--- src/rtl/alu_sequencer.sv ---
// Initiator side of the ALU interface: one decoded op per handshake, drives the external
// combinational ALU, registers its result, and runs MULTU as iterated shift-add through the ADD path.
module alu_sequencer #(
  parameter int MUL_CYCLES = 32
) (
  input  logic        clk,
  input  logic        rst,
  input  logic        in_valid,
  output logic        in_ready,
  input  logic [1:0]  alu_op,
  input  logic [5:0]  funct,
  input  logic [31:0] op_a,
  input  logic [31:0] op_b,
  output logic [31:0] alu_data1,
  output logic [31:0] alu_data2,
  output logic [3:0]  alu_ctrl,
  input  logic [31:0] alu_result,
  input  logic        alu_zero,
  output logic        res_valid,
  input  logic        res_ready,
  output logic [31:0] res_lo,
  output logic [31:0] res_hi,
  output logic        res_zero,
  output logic        illegal
);

  localparam int              CNT_W    = $clog2(MUL_CYCLES);
  localparam logic [CNT_W-1:0] CNT_LAST = CNT_W'(MUL_CYCLES - 1);

  localparam logic [3:0] CTRL_AND = 4'b0000;
  localparam logic [3:0] CTRL_OR  = 4'b0001;
  localparam logic [3:0] CTRL_ADD = 4'b0010;
  localparam logic [3:0] CTRL_SUB = 4'b0110;
  localparam logic [3:0] CTRL_SLT = 4'b0111;
  localparam logic [3:0] CTRL_NOR = 4'b1100;
  localparam logic [3:0] CTRL_BAD = 4'b1111;

  typedef enum logic [1:0] {IDLE, EXEC, MUL, DONE} state_t;

  typedef struct packed {
    logic       mul;
    logic       ill;
    logic [3:0] ctrl;
  } dec_t;

  function automatic dec_t decode(input logic [1:0] op, input logic [5:0] fn);
    dec_t d;
    d = '{mul: 1'b0, ill: 1'b0, ctrl: CTRL_BAD};
    case (op)
      2'b00: d.ctrl = CTRL_ADD;
      2'b01: d.ctrl = CTRL_SUB;
      2'b10: begin
        case (fn)
          6'b100000: d.ctrl = CTRL_ADD;
          6'b100010: d.ctrl = CTRL_SUB;
          6'b100100: d.ctrl = CTRL_AND;
          6'b100101: d.ctrl = CTRL_OR;
          6'b100111: d.ctrl = CTRL_NOR;
          6'b101010: d.ctrl = CTRL_SLT;
          6'b011001: begin d.mul = 1'b1; d.ctrl = CTRL_ADD; end
          default:   d.ill = 1'b1;
        endcase
      end
      default: d.ill = 1'b1;
    endcase
    return d;
  endfunction

  state_t           state, state_nxt;
  dec_t             dec;
  logic [31:0]      mcand, mplr;
  logic [CNT_W-1:0] cnt;
  logic             ill_q;
  logic             carry;
  logic [31:0]      acc_nxt, mplr_nxt;

  assign dec = decode(alu_op, funct);

  // One shift-add step: alu_data1 holds the running high word, the ALU adds the partial product.
  always_comb begin
    carry    = (alu_result < alu_data1);
    acc_nxt  = {carry, alu_result[31:1]};
    mplr_nxt = {alu_result[0], mplr[31:1]};
  end

  always_ff @(posedge clk) begin
    if (rst) state <= IDLE;
    else     state <= state_nxt;
  end

  always_comb begin
    state_nxt = state;
    case (state)
      IDLE:    if (in_valid) state_nxt = dec.mul ? MUL : EXEC;
      EXEC:    state_nxt = DONE;
      MUL:     if (cnt == CNT_LAST) state_nxt = DONE;
      DONE:    if (res_ready) state_nxt = IDLE;
      default: state_nxt = IDLE;
    endcase
  end

  always_comb begin
    in_ready  = (state == IDLE);
    res_valid = (state == DONE);
  end

  always_ff @(posedge clk) begin
    if (rst) begin
      alu_data1 <= '0;
      alu_data2 <= '0;
      alu_ctrl  <= CTRL_BAD;
      res_lo    <= '0;
      res_hi    <= '0;
      res_zero  <= 1'b0;
      illegal   <= 1'b0;
      ill_q     <= 1'b0;
      mcand     <= '0;
      mplr      <= '0;
      cnt       <= '0;
    end else begin
      case (state)
        IDLE: begin
          if (in_valid) begin
            ill_q <= dec.ill;
            mcand <= op_a;
            mplr  <= op_b;
            cnt   <= '0;
            if (dec.mul) begin
              alu_data1 <= '0;
              alu_data2 <= op_b[0] ? op_a : '0;
              alu_ctrl  <= CTRL_ADD;
            end else begin
              alu_data1 <= op_a;
              alu_data2 <= op_b;
              alu_ctrl  <= dec.ctrl;
            end
          end
        end
        EXEC: begin
          // Unsupported ops report a clean zero regardless of what the ALU returns.
          res_lo   <= ill_q ? '0 : alu_result;
          res_hi   <= '0;
          res_zero <= ill_q ? 1'b1 : alu_zero;
          illegal  <= ill_q;
        end
        MUL: begin
          alu_data1 <= acc_nxt;
          alu_data2 <= mplr_nxt[0] ? mcand : '0;
          mplr      <= mplr_nxt;
          cnt       <= cnt + 1'b1;
          if (cnt == CNT_LAST) begin
            res_hi   <= acc_nxt;
            res_lo   <= mplr_nxt;
            res_zero <= ({acc_nxt, mplr_nxt} == 64'd0);
            illegal  <= 1'b0;
          end
        end
        default: ;
      endcase
    end
  end

endmodule

--- config.mk ---
export PLATFORM = ihp-sg13g2
export DESIGN_NAME = alu_sequencer
export DESIGN_NICKNAME = d
export VERILOG_FILES = /design/src/rtl/alu_sequencer.sv
export SDC_FILE = /design/constraint.sdc
export NUM_CORES = 1
export LEC_CHECK = 0
export ABC_AREA = 1
export BUFFER_PORTS_ARGS = -buffer_cell sg13g2_buf_2
export CAP_MARGIN = 20
export CORE_MARGIN = 24
export CORE_UTILIZATION = 48
export CTS_BUF_LIST = sg13g2_buf_16
export DETAILED_ROUTE_END_ITERATION = 6
export GPL_ROUTABILITY_DRIVEN = 0
export PLACE_DENSITY = 0.81
export SLEW_MARGIN = 30
export SYNTH_ARGS = -nofsm -noshare
export SYNTH_HDL_FRONTEND = slang
export SYNTH_SLANG_ARGS = --single-unit
--- constraint.sdc ---
create_clock -name clk -period 1.2 [get_ports clk]
set_input_delay 0.36 -clock clk [delete_from_list [all_inputs] [get_ports clk]]
set_output_delay 0.36 -clock clk [all_outputs]
set_load 0.005 [all_outputs]
**Word-level counts from Yosys, hierarchy flattened**

Index checks and enable logic that the tools add are counted.

- Flip-flop bits (word level): 206
- Input bits: 109
- Output and inout bits: 136
- Word-level logic and storage cells: 76

- Add/subtract/negate cells: 1
- Order comparisons: 1
- Eq/ne operators: 16
- Multiplexer cells: 34
- Reduce and logical (&&, ||, !) cells: 12

Operators by type and width:

| operator | count |
|---|---|
| two-way mux 32 bit | 10 |
| one-hot mux 32 bit (2 select lines) | 5 |
| logical NOT 64 bit | 1 |
| equality test 6 bit, second input constant | 6 |
| less-than comparator 32 bit | 1 |
| one-hot mux 4 bit (6 select lines) | 1 |
| one-hot mux 4 bit (3 select lines) | 1 |
| one-hot mux 5 bit (2 select lines) | 1 |
| two-way mux 2 bit | 4 |
| one-hot mux 2 bit (4 select lines) | 1 |
| OR reduction 7 bit | 1 |
| equality test 2 bit, second input constant | 3 |
| equality test 6 x 5 -> 1 bit, second input constant | 1 |
| two-way mux 1 bit | 6 |
| one-hot mux 1 bit (2 select lines) | 3 |
| AND reduction 2 bit | 3 |
| adder 5 x 1 -> 5 bit, second input constant | 1 |
| equality test 5 bit, second input constant | 1 |
| two-way mux 5 bit | 1 |
| equality test 2 x 1 -> 1 bit, second input constant | 2 |
| logical NOT 2 bit | 2 |
| two-way mux 4 bit | 1 |
| inequality test 2 bit, second input constant | 2 |
| nonzero test 2 bit | 2 |
| 3 further kinds | 4 |

**Logic depth before layout (Yosys ltp)**

Gate-level depths: netlist (run 1).

- Depth after elaboration: 6
- Depth in mapped cells: 17
- Mapped depth without buffers: 17

**Least setup slack after synthesis (run 1)**

OpenSTA, ideal clock, no wires.

- Kind: input port to flip-flop
- Start: in alu_result[22]
- End: reg res_zero
- Setup time: 0.124 ns
- Arrival: 1.134 ns
- Required time: 1.076 ns
- Slack: -0.058 ns
- Stages: 10
- Path buffers: 0
- Cells stage by stage: inv_1 o21ai_1 nand2b_1 nor3_1 nand3_1 nor4_1 nand2_1 nand2_1 nand2_1 a21oi_1

- Longest elaborated chain between the ends: 4

Ends and longest elaborated chain:

| what | RTL line | RTL |
|---|---|---|
| from (decl) | 17 | `input logic [31:0] alu_result,` |
| less-than comparator 32 bit | 81 | `carry = (alu_result < alu_data1);` |
| logical NOT 64 bit (*) | 154 | `res_zero <= ({acc_nxt, mplr_nxt} == 64'd0);` |
| two-way mux 1 bit (*) | 151 | `if (cnt == CNT_LAST) begin` |
| one-hot mux 1 bit (2 select lines) (*) | 121 | `case (state)` |
| to (signal assigned) | 143 | `res_zero <= ill_q ? 1'b1 : alu_zero;` |
| to (signal assigned) | 154 |  |
| to (decl) | 23 | `output logic res_zero,` |

Mark *: on every way between the ends. The rest lies on a longest branch, timed or not. The select of a mux whose other input is x is not followed.
A chain may end at the register's enable or synchronous reset.

**Final worst setup path (run 1)**

- Start: reg cnt[1]
- End: reg res_zero

- Longest elaborated chain between the ends: 3

Ends and longest elaborated chain:

| what | RTL line | RTL |
|---|---|---|
| from (decl) | 72 | `logic [CNT_W-1:0] cnt;` |
| from (signal assigned) | 150 | `cnt <= cnt + 1'b1;` |
| equality test 5 bit | 151 |  |
| inequality test 2 bit (no source line) | - |  |
| AND reduction 2 bit (no source line) | - |  |

Every way passes these cells.

==> results of run 1 <==
## worst max path at each step
stage	cells past startpoint	to	from
final	14	res_zero	cnt[1]
after global routing	15	res_lo[0]	cnt[1]
after CTS	12	res_zero	alu_data1[31]
after detailed placement	11	res_zero	alu_result[30]
after global placement	11	res_zero	alu_result[30]
after floorplan	9	res_zero	alu_result[30]
## synthesized netlist by cell type
library cell,number,area share [%]
sg13g2_a22oi_1,26,1.4
sg13g2_xnor2_1,1,0.074
sg13g2_nand2_1,93,3.4
sg13g2_a21o_1,1,0.065
sg13g2_nor4_1,13,0.72
sg13g2_nand3b_1,2,0.13
sg13g2_nand2_2,3,0.17
sg13g2_o21ai_1,182,8.4
sg13g2_nand4_1,13,0.72
sg13g2_a221oi_1,44,3.3
sg13g2_nor2_2,5,0.28
sg13g2_inv_2,3,0.11
sg13g2_buf_8,10,1.2
sg13g2_buf_2,16,0.74
sg13g2_dfrbpq_1,205,51
sg13g2_a21oi_1,230,11
sg13g2_buf_4,4,0.30
sg13g2_xor2_1,1,0.074
sg13g2_inv_8,1,0.093
sg13g2_nor2b_1,38,1.8
sg13g2_nor3_1,46,2.1
sg13g2_nand2b_1,3,0.14
sg13g2_buf_1,69,2.6
sg13g2_inv_1,157,4.4
sg13g2_tiehi,1,0.037
sg13g2_nand3_1,42,1.9
sg13g2_a21oi_2,1,0.074
sg13g2_nor2_1,103,3.8
## routing by layer
layer	wire length, um	GRT usage (%)
Metal2	32100	30.2
Metal3	29200	20.7
Metal4	7350	1.08
Metal5	202	0
## what timing repair did
action / CTS / global route
gates resized for setup: 98 / 244
pin swaps: 17 / 82
setup buffers: 45 / 38
setup endpoints to repair: 185 / 191
## final cells by class
type	instances	area [um^2]	share of cell area, %
clock buffer	33	1500	4.80
multi-input combinational	847	8360	26.8
clock inverter	1	10.9	0.0349
tie	205	1490	4.77
inverter	161	971	3.11
sequential	205	10100	32.2
timing repair buffer	743	8810	28.2
## logic make-up (layout without fill, tap and decap cells)
group,count (synthesis),count (layout)
compound gates,484,484
xor+xnor,2,2
buf+inv,260,938
flops,205,205
other cells,1,205
simple gates,361,361
## tightest hold or removal path: cells and delay by family, from the launching register on
kind / cells / cell delay [ps]
flops: 1 / 170
compound gates: 1 / 50
buf+inv: 1 / 30
## power groups by stage
stage	Clock (uW)	Combinational, uW	Sequential [uW]
after floorplan	0	3850	12900
after global placement	0	8380	12900
after detailed placement	0	8620	13000
after CTS	6100	9600	13000
after global routing	6390	12600	13200
final	6170	11800	13000
## sequential cells by signal, summed over array words and instances (netlist names)
name and cells:
alu_ctrl 4, alu_data1 32, alu_data2 32, cnt 5, ill_q 1, illegal 1, mcand 32, mplr 31
res_hi 32, res_lo 32, res_zero 1, state 2
## through the flow
stage | TNS, ps | hold WS (ps) | std cells | worst slack, ps | total power, uW
CTS | -605 | 272 | 2168 | -78.1 | 28600
global placement | -20380 | 274 | 2089 | -336 | 21300
global route | -18070 | 263 | 2195 | -227 | 32200
detailed placement | -25580 | 281 | 2090 | -358 | 21600
finish | -7250 | 285 | 2195 | -149 | 31000
floorplan | -60.8 | 265 | 1517 | -39.4 | 16700
==> metrics list, run 1 <==
* Fin. Hold Viols: 0
- The floorplan step set the die width to 250 um.
- Walking the worst path, the cells encountered are nand2_2, inv_2, nand2_2, inv_2, nand2_2, inv_2, a21oi_2, inv_2, nand2_2, buf_2, buf_8, buf_1, nor2b_1, a21oi_2.
* Post-synthesis instance area: around 20000 um^2
- Number of endpoints failing setup at the final stage: between 100 and 150
* Max-cap violations: 0
* Via Count: between 10000 and 15000
- Simple-gate share of the synthesized area: 15.3%
- DRC viols: 0
* Worst skew pair latency: around 250 ps
- After routing the design area is about 31000 um^2.
- Number of global-route vias before repair: roughly 12000
* Total CTS buffers: 31
* Part of the power in the clock network: roughly 20%
* Crit path max-delay family: buffers and inverters
- For this floorplan the total number of well-tap instances is 0.
* HPWL Detailed: about 50000 um
- WHS Path Cells: 2
* Proportion of total power due to net switching: 28.2%
- Floorplan die area: 62500 um^2
* Areal power density over the cells: 995 nW/um^2
- The root buffer cell chosen for the clock tree is sg13g2_buf_16.
- STA classifies the critical path endpoint as a register.
- Average wire per cell in the routed design: 31.4 um
* Flop-to-flop setup slack: -150 ps
* Number of rows created at floorplan: 52
- Hold path startpoint: res_hi[13]
* Delay of the slowest cell on the worst path: between 150 and 200 ps
- Starting density of the core: 49.4%
- Run status: finished, violations left
- The worst pin sits at a relative slew slack of approximately nine tenths.
- In this run the worst path has a maximum fanout of 4.
- Measured against the total synthesized area, the mux share comes to 0%.
* Count of final max-slew check failures: 0
- The final reports fail on setup timing.
* P_int: ~22000 uW
- Largest buffer count on any clock path: 3
- Of the total power, registers draw 42.0%.
- Area growth, synth to finish: 59.3%
- Antenna diode instance count: 0
- Detail Route Antenna Nets: 0
- Critical path required time: 1330 ps
* Most used cells in the layout excluding fill and tap cells: sg13g2_buf_2, sg13g2_buf_1, sg13g2_tiehi
- The worst register-to-register path begins at cnt[1].
* Number of antenna violations at the first check in global routing: 0
* Via count normalized by instance count: 6.11
- Per report_power, the combinational group accounts for 38.2% of the total.
- Hold Crit Class: register to register
- Maximum clock skew at final layout: around 6.3 ps
* Logic depth of the worst register-to-register path: 14
- Shortest clock period the worst path allows after layout: 1350 ps
* Setup Crit Path Kind: register to register
- The final layout contains routed wiring with a total length of between 60000 and 70000 um.
- In this run, the number of DRC markers left after iteration 0 of detailed routing was around 1300.
* Power dissipated by switching net loads: between 8000 and 9000 uW
- GRT Overall Usage: 12.7%
* Critical path startpoint category: register
- In this run the tool buffered the top-level ports with 244 buffer cells.
- Worst-case setup margin in the final layout: -149 ps
- The H-tree was split into 2 levels.
- Part of the cycle the worst path needs: 112%
* Dominant combinational cell family by area after synthesis: compound AO/OA/AOI/OAI gates
- Overall die height: about 250 um
- Portion of the post-synthesis area used by sequential elements: 51.3%
* Transition time at the pin with the least slew margin: 285 ps
* Buf+Inv Stages, Crit Path: 7
- The synthesized netlist devotes 23.9% of its cell area to compound gates.
* Maximum vdd drop: 32800 uV
- CTS tree: built
* First-pass GRT wire length: 90500 um
* Clock-pin slew reported for the worst setup and hold paths after clock tree synthesis: 30 ps
* Core Util, Final: 78.7%
- The slowest stage of the critical path belongs to the cell sg13g2_dfrbpq_2.
* Ys Warns: 1
* Area of the core region: 39600 um^2
- Static timing analysis puts the maximum clock frequency at 0.741 GHz.
* Most common cell after layout, fill and taps aside: sg13g2_buf_2
* Maximum number of pins on one net before global-route repair: 9
- The average instance in the mapped netlist occupies 14.9 um^2.
* Total clock sinks: ~210
- Count of fill cells added during filler insertion: between 1000 and 1500
- The max-fanout violation count was 0.
- The worst hold path terminates at res_hi[13].
- Total global routing overflow: 0
* Count of nets after finishing: 2303
- #FFs+latches synth: 205
* Number of I/O pins: 245
- Xor/xnor share of the synthesized area: 0.148%
* Unrepaired setup endpoints after global routing: true
* Cts-stage hold buffer count: 0
- Share of cells above drive strength 1: a little under a third
- Terminus of the critical flop-to-flop path: res_zero
- Placed Area: 26800 um^2
* Post-Syn Instances: 1313
- P_leak: between 0.8 and 0.9 uW
- The netlist uses 28 different library cells.
- Before antenna repair, the detailed router went through 5 iterations.
- Arrival time of the worst setup path: 1470 ps
Note: power is estimated with default switching activity, not from simulation.
==> run 2: changes to the inputs <==
Settings changed: CORE_ASPECT_RATIO from default to 0.75, CORE_UTILIZATION 48 to 50, PLACE_DENSITY 0.81 to 0.84.
==> metrics list, run 2 (synthesis results as in run 1) <==
- The flow ran to the end, but the final reports show violations.
- Violated checks: setup timing
- The maximum number of pins on one net before global-route repair came to 9 (unchanged).
- The overall overflow remaining after global route was 0 (unchanged).
- The library cells used most frequently in the layout, excluding fill and tap cells, are sg13g2_buf_2, sg13g2_buf_1, sg13g2_a21oi_1.
* Overall die height: 219 um (-12%)
- Number of global-route vias before repair: 12100 (-2.4%)
* Number of I/O pins: 245 (unchanged)
* Antenna diode instance count: 0 (unchanged)
- The clock network latency to the later pin of the worst-skew pair is 250 ps (about the same).
- Depth of the CTS H-tree: 2 (unchanged)
- The number of stages on the worst hold path is 2 (unchanged).
* Count of final max-slew check failures: 0 (unchanged)
- Routed length on Metal4: 7650 um (+4.0%)
* Most common cell after layout, fill and taps aside: sg13g2_buf_2
* Maximum clock skew at final layout: 7.69 ps (+1.43 ps)
- Fin. Hold Viols: 0 (unchanged)
* Routed length on Metal2: 34700 um (+8.2%)
- The highest fanout seen on the critical path is 3 (-1).
* GRT Overall Usage: 12.8% (+0.054 points)
- Area growth, synth to finish: 57.7%
* Maximum vdd drop: 20500 uV (-37%)
- Proportion of total power due to net switching: 28.2% (-0.039 points)
- Unrepaired setup endpoints after global routing: true
* Number of detailed-route iterations in the first pass: 5 (unchanged)
- The final instance area came to 30900 um^2 (-0.97%).
* Number of antenna violations at the first check in global routing: 0 (unchanged)
- Maximum clock rate: 0.711 GHz (-4.1%)
- Floorplan die area: 60700 um^2 (-2.9%)
- Number of rows created at floorplan: 44 (-15%)
- Largest buffer count on any clock path: 3 (unchanged)
* Max-cap violations: 0 (unchanged)
- Cell count after placement: 2070 (-0.96%)
- Number of max-fanout violations in the final report: 0 (unchanged)
- The clock power share came to 19.7% (-0.2 points).
- The power density over cell area came to 1020 nW/um^2 (+2.2%).
- The remaining design rule violation count came to 0 (unchanged).
- The chip width came to 277 um (+11%).
- The initial core utilization was 51.5% (+2.1 points).
- The worst-case headroom to the max-slew limit is 89.7% (+1.1 points).
- The final critical-path setup slack is -207 ps (-58.3 ps).
* Port buffer count: 244 (unchanged)
* Total clock sinks: 205 (unchanged)
- Shortest clock period the worst path allows after layout: 1410 ps (+58.3 ps)
- The post-route total power was 31400 uW (+1.2%).
- Total CTS buffers: 31 (unchanged)
- Via Count: 13600 (+1.7%)
- TritonCTS built the clock tree.
* Critical path startpoint category: register
- The number of hold buffers added after cts came to 0 (unchanged).
* Number of endpoints failing setup at the final stage: 120 (-7.0%)
- Core Util, Final: 81.3% (+2.6 points)
- Root Buffer Master: sg13g2_buf_16
- Top metal layer carrying routed signals: Metal5
- The number of tapcells is 0 (unchanged).
- Count of nets after finishing: 2263 (-1.7%)
- The register share of total power is 41.7% (-0.3 points).
* Power dissipated by switching net loads: 8850 uW (+1.1%)
- The data arrival time of the critical path is 1540 ps (+70 ps).
* HPWL Detailed: 49000 um (+0.73%)
- The cell-internal power came to 22600 uW (+1.3%).
* Tightest hold margin: 289 ps (+4.67 ps)
* First-pass GRT wire length: 89900 um (-0.73%)
- Average wire per cell in the routed design: 32.4 um (+3.1%)
- The worst endpoint required time came to 1330 ps (about the same).
- First DRT Iteration DRCs: 1200 (-10%)
- The leakage power came to 0.767 uW (-10%).
- The worst setup path is captured at a register.
* Part of the cycle the worst path needs: 117% (+4.9 points)
- Share of cells above drive strength 1: 29.2% (-0.93 points)
- Setup Crit Path Kind: register to register
- Wirelength, routed: 69700 um (+1.2%)
- The share of total power in combinational logic was 38.6% (+0.4 points).
- The total length of routed Metal3 wires is 27200 um (-6.9%).
* Count of placed standard cells in the final layout, fillers left out: 2155 (-1.8%)
* Transition time at the pin with the least slew margin: 258 ps (-26.6 ps)
- Clock-pin slew reported for the worst setup and hold paths after clock tree synthesis: 30 ps (about the same)
- Hold Crit Class: register to register
* Placed Area: 26600 um^2 (-0.67%)
- The worst reg2reg path depth is 17 (+3).
- The core area was 38000 um^2 (-4.1%).
- Detail Route Antenna Nets: 0 (unchanged)
- Via count normalized by instance count: 6.33 (+3.6%)
[run 2: power groups by stage]
stage	Combinational [uW]	Sequential, uW	Clock (uW)
after floorplan	3850	12900	0
after global placement	8380	13000	0
after detailed placement	8650	13000	0
after CTS	9320	13000	6110
after global routing	12900	13200	6380
final	12100	13100	6180
[run 2: final timing paths]
kind / startpoint / to / slack, ps
setup / recovery: alu_data1[3] / res_zero / -210
hold / removal: res_hi[18] / res_hi[18] / 290
setup reg to reg: alu_data1[3] / res_zero / -210
hold reg to reg: res_hi[18] / res_hi[18] / 290
[run 2: cell type report]
type / instances / area [um^2]
flip-flops and latches: 205 / 10100
repair buffers: 703 / 8710
multi-input cells: 847 / 8170
fillers: 1339 / 7110
clock buffers: 33 / 1500
tie cells: 205 / 1490
inverters: 161 / 954
clock inverters: 1 / 10.9
[run 2: metrics by stage]
stage	setup slack (ps)	TNS [ps]
5_1_grt	-284	-13800
4_1_cts	-25.5	-178
3_5_place_dp	-376	-28090
6_report	-207	-4730
2_1_floorplan	-39.4	-60.8
3_3_place_gp	-301	-20970
[run 2: metal layers]
layer   vias to the layer above  track usage [%]
Metal1                     6192                -
Metal2                     6383             32.9
Metal3                     1039             19.0
Metal4                       19            0.910
Metal5                        -                0
[run 2: timing repair]
action / CTS / global route
gates resized for setup: 75 / 241
pin swaps: 25 / 97
setup buffers: 17 / 42
setup endpoints to repair: 180 / 182
[run 2: critical path: stages, from the launching register on]
cell             delay (ps)
sg13g2_dfrbpq_2         180
sg13g2_inv_2             50
sg13g2_nor2_2            50
sg13g2_nor2_1            80
sg13g2_nand3_1           90
sg13g2_nand2_1           70
sg13g2_nand2_1           80
sg13g2_nand2_2           50
sg13g2_nand2_1           90
sg13g2_nand2_2           60
sg13g2_nand2_2           50
sg13g2_nand2_2           40
sg13g2_nand2_2           50
sg13g2_nand2_2           50
sg13g2_nand2_2           70
sg13g2_nand2_1           60
sg13g2_nand2_1           90
sg13g2_a21oi_2           70
==> run 3: changes to the inputs <==
Settings changed: ABC_AREA 1 to default, SETUP_SLACK_MARGIN from default to 0.05.
==> metrics list, run 3 <==
- The mean number of vias per cell was 6.26 (-1.0%).
- The maximum clock path buffer count came to 3 (unchanged).
* P_leak: 0.826 uW (+7.6%)
- Run status: finished, violations left
- Wirelength, routed: 63100 um (-9.5%)
- The chip width came to 276 um (-0.35%).
- Hold Crit Class: primary input to register
- The final HPWL from detailed placement was 48800 um (-0.26%).
* Maximum vdd drop: 32500 uV (+58%)
- Depth of the CTS H-tree: 2 (unchanged)
* Ys Warns: 1 (unchanged)
* Terminus of the critical flop-to-flop path: res_hi[21]
* Setup TNS after final layout: -20300 ps (-15570 ps)
- The fraction of the cycle the final worst path needs is 123% (+5.4 points).
- Post-Syn Instances: 1222 (-6.9%)
- For hold timing, the worst endpoint is state[0].
- The number of tapcells was 0 (unchanged).
* Routed length on Metal4: 3790 um (-50%)
* Number of different library cells in the post-synthesis netlist: 34 (+21%)
- Number of I/O pins: 245 (unchanged)
- In the synthesized netlist, the cells that appear most often are sg13g2_dfrbpq_1, sg13g2_a21oi_1, sg13g2_o21ai_1, sg13g2_nor2_1, sg13g2_nand2_1.
* Count of nets after finishing: 2049 (-9.5%)
- Max-cap violations: 0 (unchanged)
* First DRT Iteration DRCs: 952 (-21%)
- Peak fanout along the critical path: 8 (+5)
- The worst endpoint required time is 1330 ps (about the same).
- The clock edge transition at the registers on the reported setup and hold paths was 20 ps (about the same).
* Most used cells in the layout excluding fill and tap cells: sg13g2_buf_2, sg13g2_buf_1, sg13g2_tiehi
- The worst-case headroom to the max-slew limit came to 89.6% (-0.15 points).
* Most common cell after layout, fill and taps aside: sg13g2_buf_2
- In the post-synthesis netlist, the biggest area contributors are sg13g2_dfrbpq_1, sg13g2_a21oi_1, sg13g2_a221oi_1.
- In this run the most critical hold path is launched from res_ready.
- Number of detailed-route iterations in the first pass: 5 (unchanged)
- The clock skew after layout was 6.31 ps (-1.37 ps).
- Number of rows created at floorplan: 44 (unchanged)
- The transition time at the pin with the least slew margin is 262 ps (+3.85 ps).
- The critical path in this run is classified as register to register.
- Number of global-route vias before repair: 11900 (-1.6%)
* Count of final max-slew check failures: 0 (unchanged)
- #FFs+latches synth: 205 (unchanged)
* Number of antenna violations at the first check in global routing: 0 (unchanged)
- Areal power density over the cells: 680 nW/um^2 (-33%)
- Top-area cell type share of the netlist area: 51.7% (+0.44 points)
* Unrepaired setup endpoints after global routing: true
* Critical path startpoint category: register
* Total clock sinks: 205 (unchanged)
* Metal3 Wirelength: 29300 um (+7.5%)
- The area enclosed by the die boundary was 60300 um^2 (-0.69%).
* Tightest hold margin: 277 ps (-12.3 ps)
- Shortest clock period the worst path allows after layout: 1470 ps (+65.1 ps)
* Logic depth of the worst register-to-register path: 10 (-7)
- Among all cell types in the netlist, the one instantiated most often is sg13g2_dfrbpq_1.
* Library cell occupying the most area in the post-synthesis netlist: sg13g2_dfrbpq_1
- The portion of the post-synthesis area used by sequential elements is 51.7% (+0.44 points).
* Post-synthesis instance area: 19400 um^2 (-0.85%)
- In the synthesized netlist the dominant register cell turns out to be sg13g2_dfrbpq_1.
- The maximum number of pins on one net before global-route repair came to 9 (unchanged).
* Antenna diode instance count: 0 (unchanged)
* Starting density of the core: 51.3% (-0.22 points)
- WHS Path Cells: 2 (unchanged)
- The overall overflow remaining after global route came to 0 (unchanged).
- The final hold violation count was 0 (unchanged).
* Violated checks: setup timing
* Maximum clock rate: 0.679 GHz (-4.4%)
- The first-pass GRT wire length was 90600 um (+0.81%).
- The ratio of cells with drive above 1 in the final layout is 28.0% (-1.3 points).
- The via total after detailed routing was 12200 (-11%).
- The number of clock buffers inserted by TritonCTS was 31 (unchanged).
- The worst setup path is captured at a register.
* Arrival time of the worst setup path: 1600 ps (+60 ps)
- The core area is 37800 um^2 (-0.42%).
- Worst R2R Start: cnt[1]
* CTS tree: built
- The placement-stage worst setup slack came to -490 ps (-113 ps).
- The remaining design rule violation count is 0 (unchanged).
* Number of max-fanout violations in the final report: 0 (unchanged)
- The average routed wire per standard cell is 32.5 um (+0.43%).
* GRT Overall Usage: 12.9% (+0.15 points)
- Area growth, synth to finish: 47.3%
- Flop-to-flop setup slack: -270 ps (-70 ps)
- The count of input and output buffers is 244 (unchanged).
- The final setup violation count came to 129 (+7.5%).
- The height of the die was 219 um (-0.33%).
- Count of placed standard cells in the final layout, fillers left out: 1941 (-9.9%)
- Mean instance size in the synthesized netlist: 15.9 um^2 (+6.5%)
* Worst skew pair latency: 250 ps (about the same)
- Detail Route Antenna Nets: 0 (unchanged)
* Routed length on Metal2: 30000 um (-14%)
- Cell count after placement: 1869 (-9.7%)
- Worst-case setup margin in the final layout: -272 ps (-65.1 ps)
- In this run the clock root is driven by a sg13g2_buf_16.
run 3: timing repair:
action	CTS	global route
hold buffers	0	0
setup buffers	22	28
resized for setup	151	76
pin swaps	92	65
endpoints found under the setup margin	161	166
gates cloned	0	0
run 3: how the worst max path moves through the flow:
stage                    from             to  slack, ps  cells after the start
2_1_floorplan        funct[0]  alu_data2[10]       -170                      9
3_5_place_dp   alu_result[30]  alu_data1[31]       -490                      9
4_1_cts         alu_data1[30]     res_hi[31]       -180                      8
5_1_grt                cnt[3]     res_hi[21]       -340                     10
6_report               cnt[1]     res_hi[21]       -270                     10
3_3_place_gp   alu_result[30]  alu_data1[31]       -460                      9
run 3: cells by family after synthesis:
kind of cell | Yosys count | share of synthesized area (%)
buf+inv | 164 | 6.98
xor+xnor | 14 | 1.05
other cells | 1 | 0.0374
mux | 1 | 0.0934
flops | 205 | 51.7
compound gates | 403 | 21.3
simple gates | 434 | 18.8
run 3: metrics by stage:
step / total power (uW) / area [um^2] / utilization, %
final: 19500 / 28600 / 75.6
after global routing: 19900 / 28600 / 75.6
after CTS: 19200 / 27900 / 73.9
after detailed placement: 12900 / 25100 / 66.4
after global placement: 12800 / 25100 / 66.4
after floorplan: 11500 / 21100 / -
run 3: layer usage:
metal / up-vias / track usage [%] / share of wire [%]
Metal2: 5748 / 30.4 / 47
Metal4: 8 / 0.657 / 6.0
Metal3: 619 / 21.7 / 46
Metal1: 5778 / - / -
Metal5: - / 0 / 0.094
run 3: critical path, stage by stage (launching register included):
cell and delay [ps]:
sg13g2_dfrbpq_1 200, sg13g2_and4_1 210, sg13g2_nand3_1 160, sg13g2_buf_2 120, sg13g2_nor2_2 90, sg13g2_nor2b_2 80, sg13g2_buf_8 130, sg13g2_buf_16 100
sg13g2_buf_8 70, sg13g2_a22oi_1 120, sg13g2_nor2_1 70
run 3: cell type report:
class / instances / area (um^2)
repair buffers: 619 / 6910
fillers: 1576 / 9230
tie cells: 205 / 1490
clock inverters: 1 / 10.9
multi-input cells: 852 / 8510
flip-flops and latches: 205 / 10100
clock buffers: 33 / 1500
inverters: 26 / 147
run 3: where the power goes:
part           switching, uW  total [uW]  internal [uW]
clock                   2120        6130           4010
combinational           1730        3120           1390
sequential               265       10200           9940
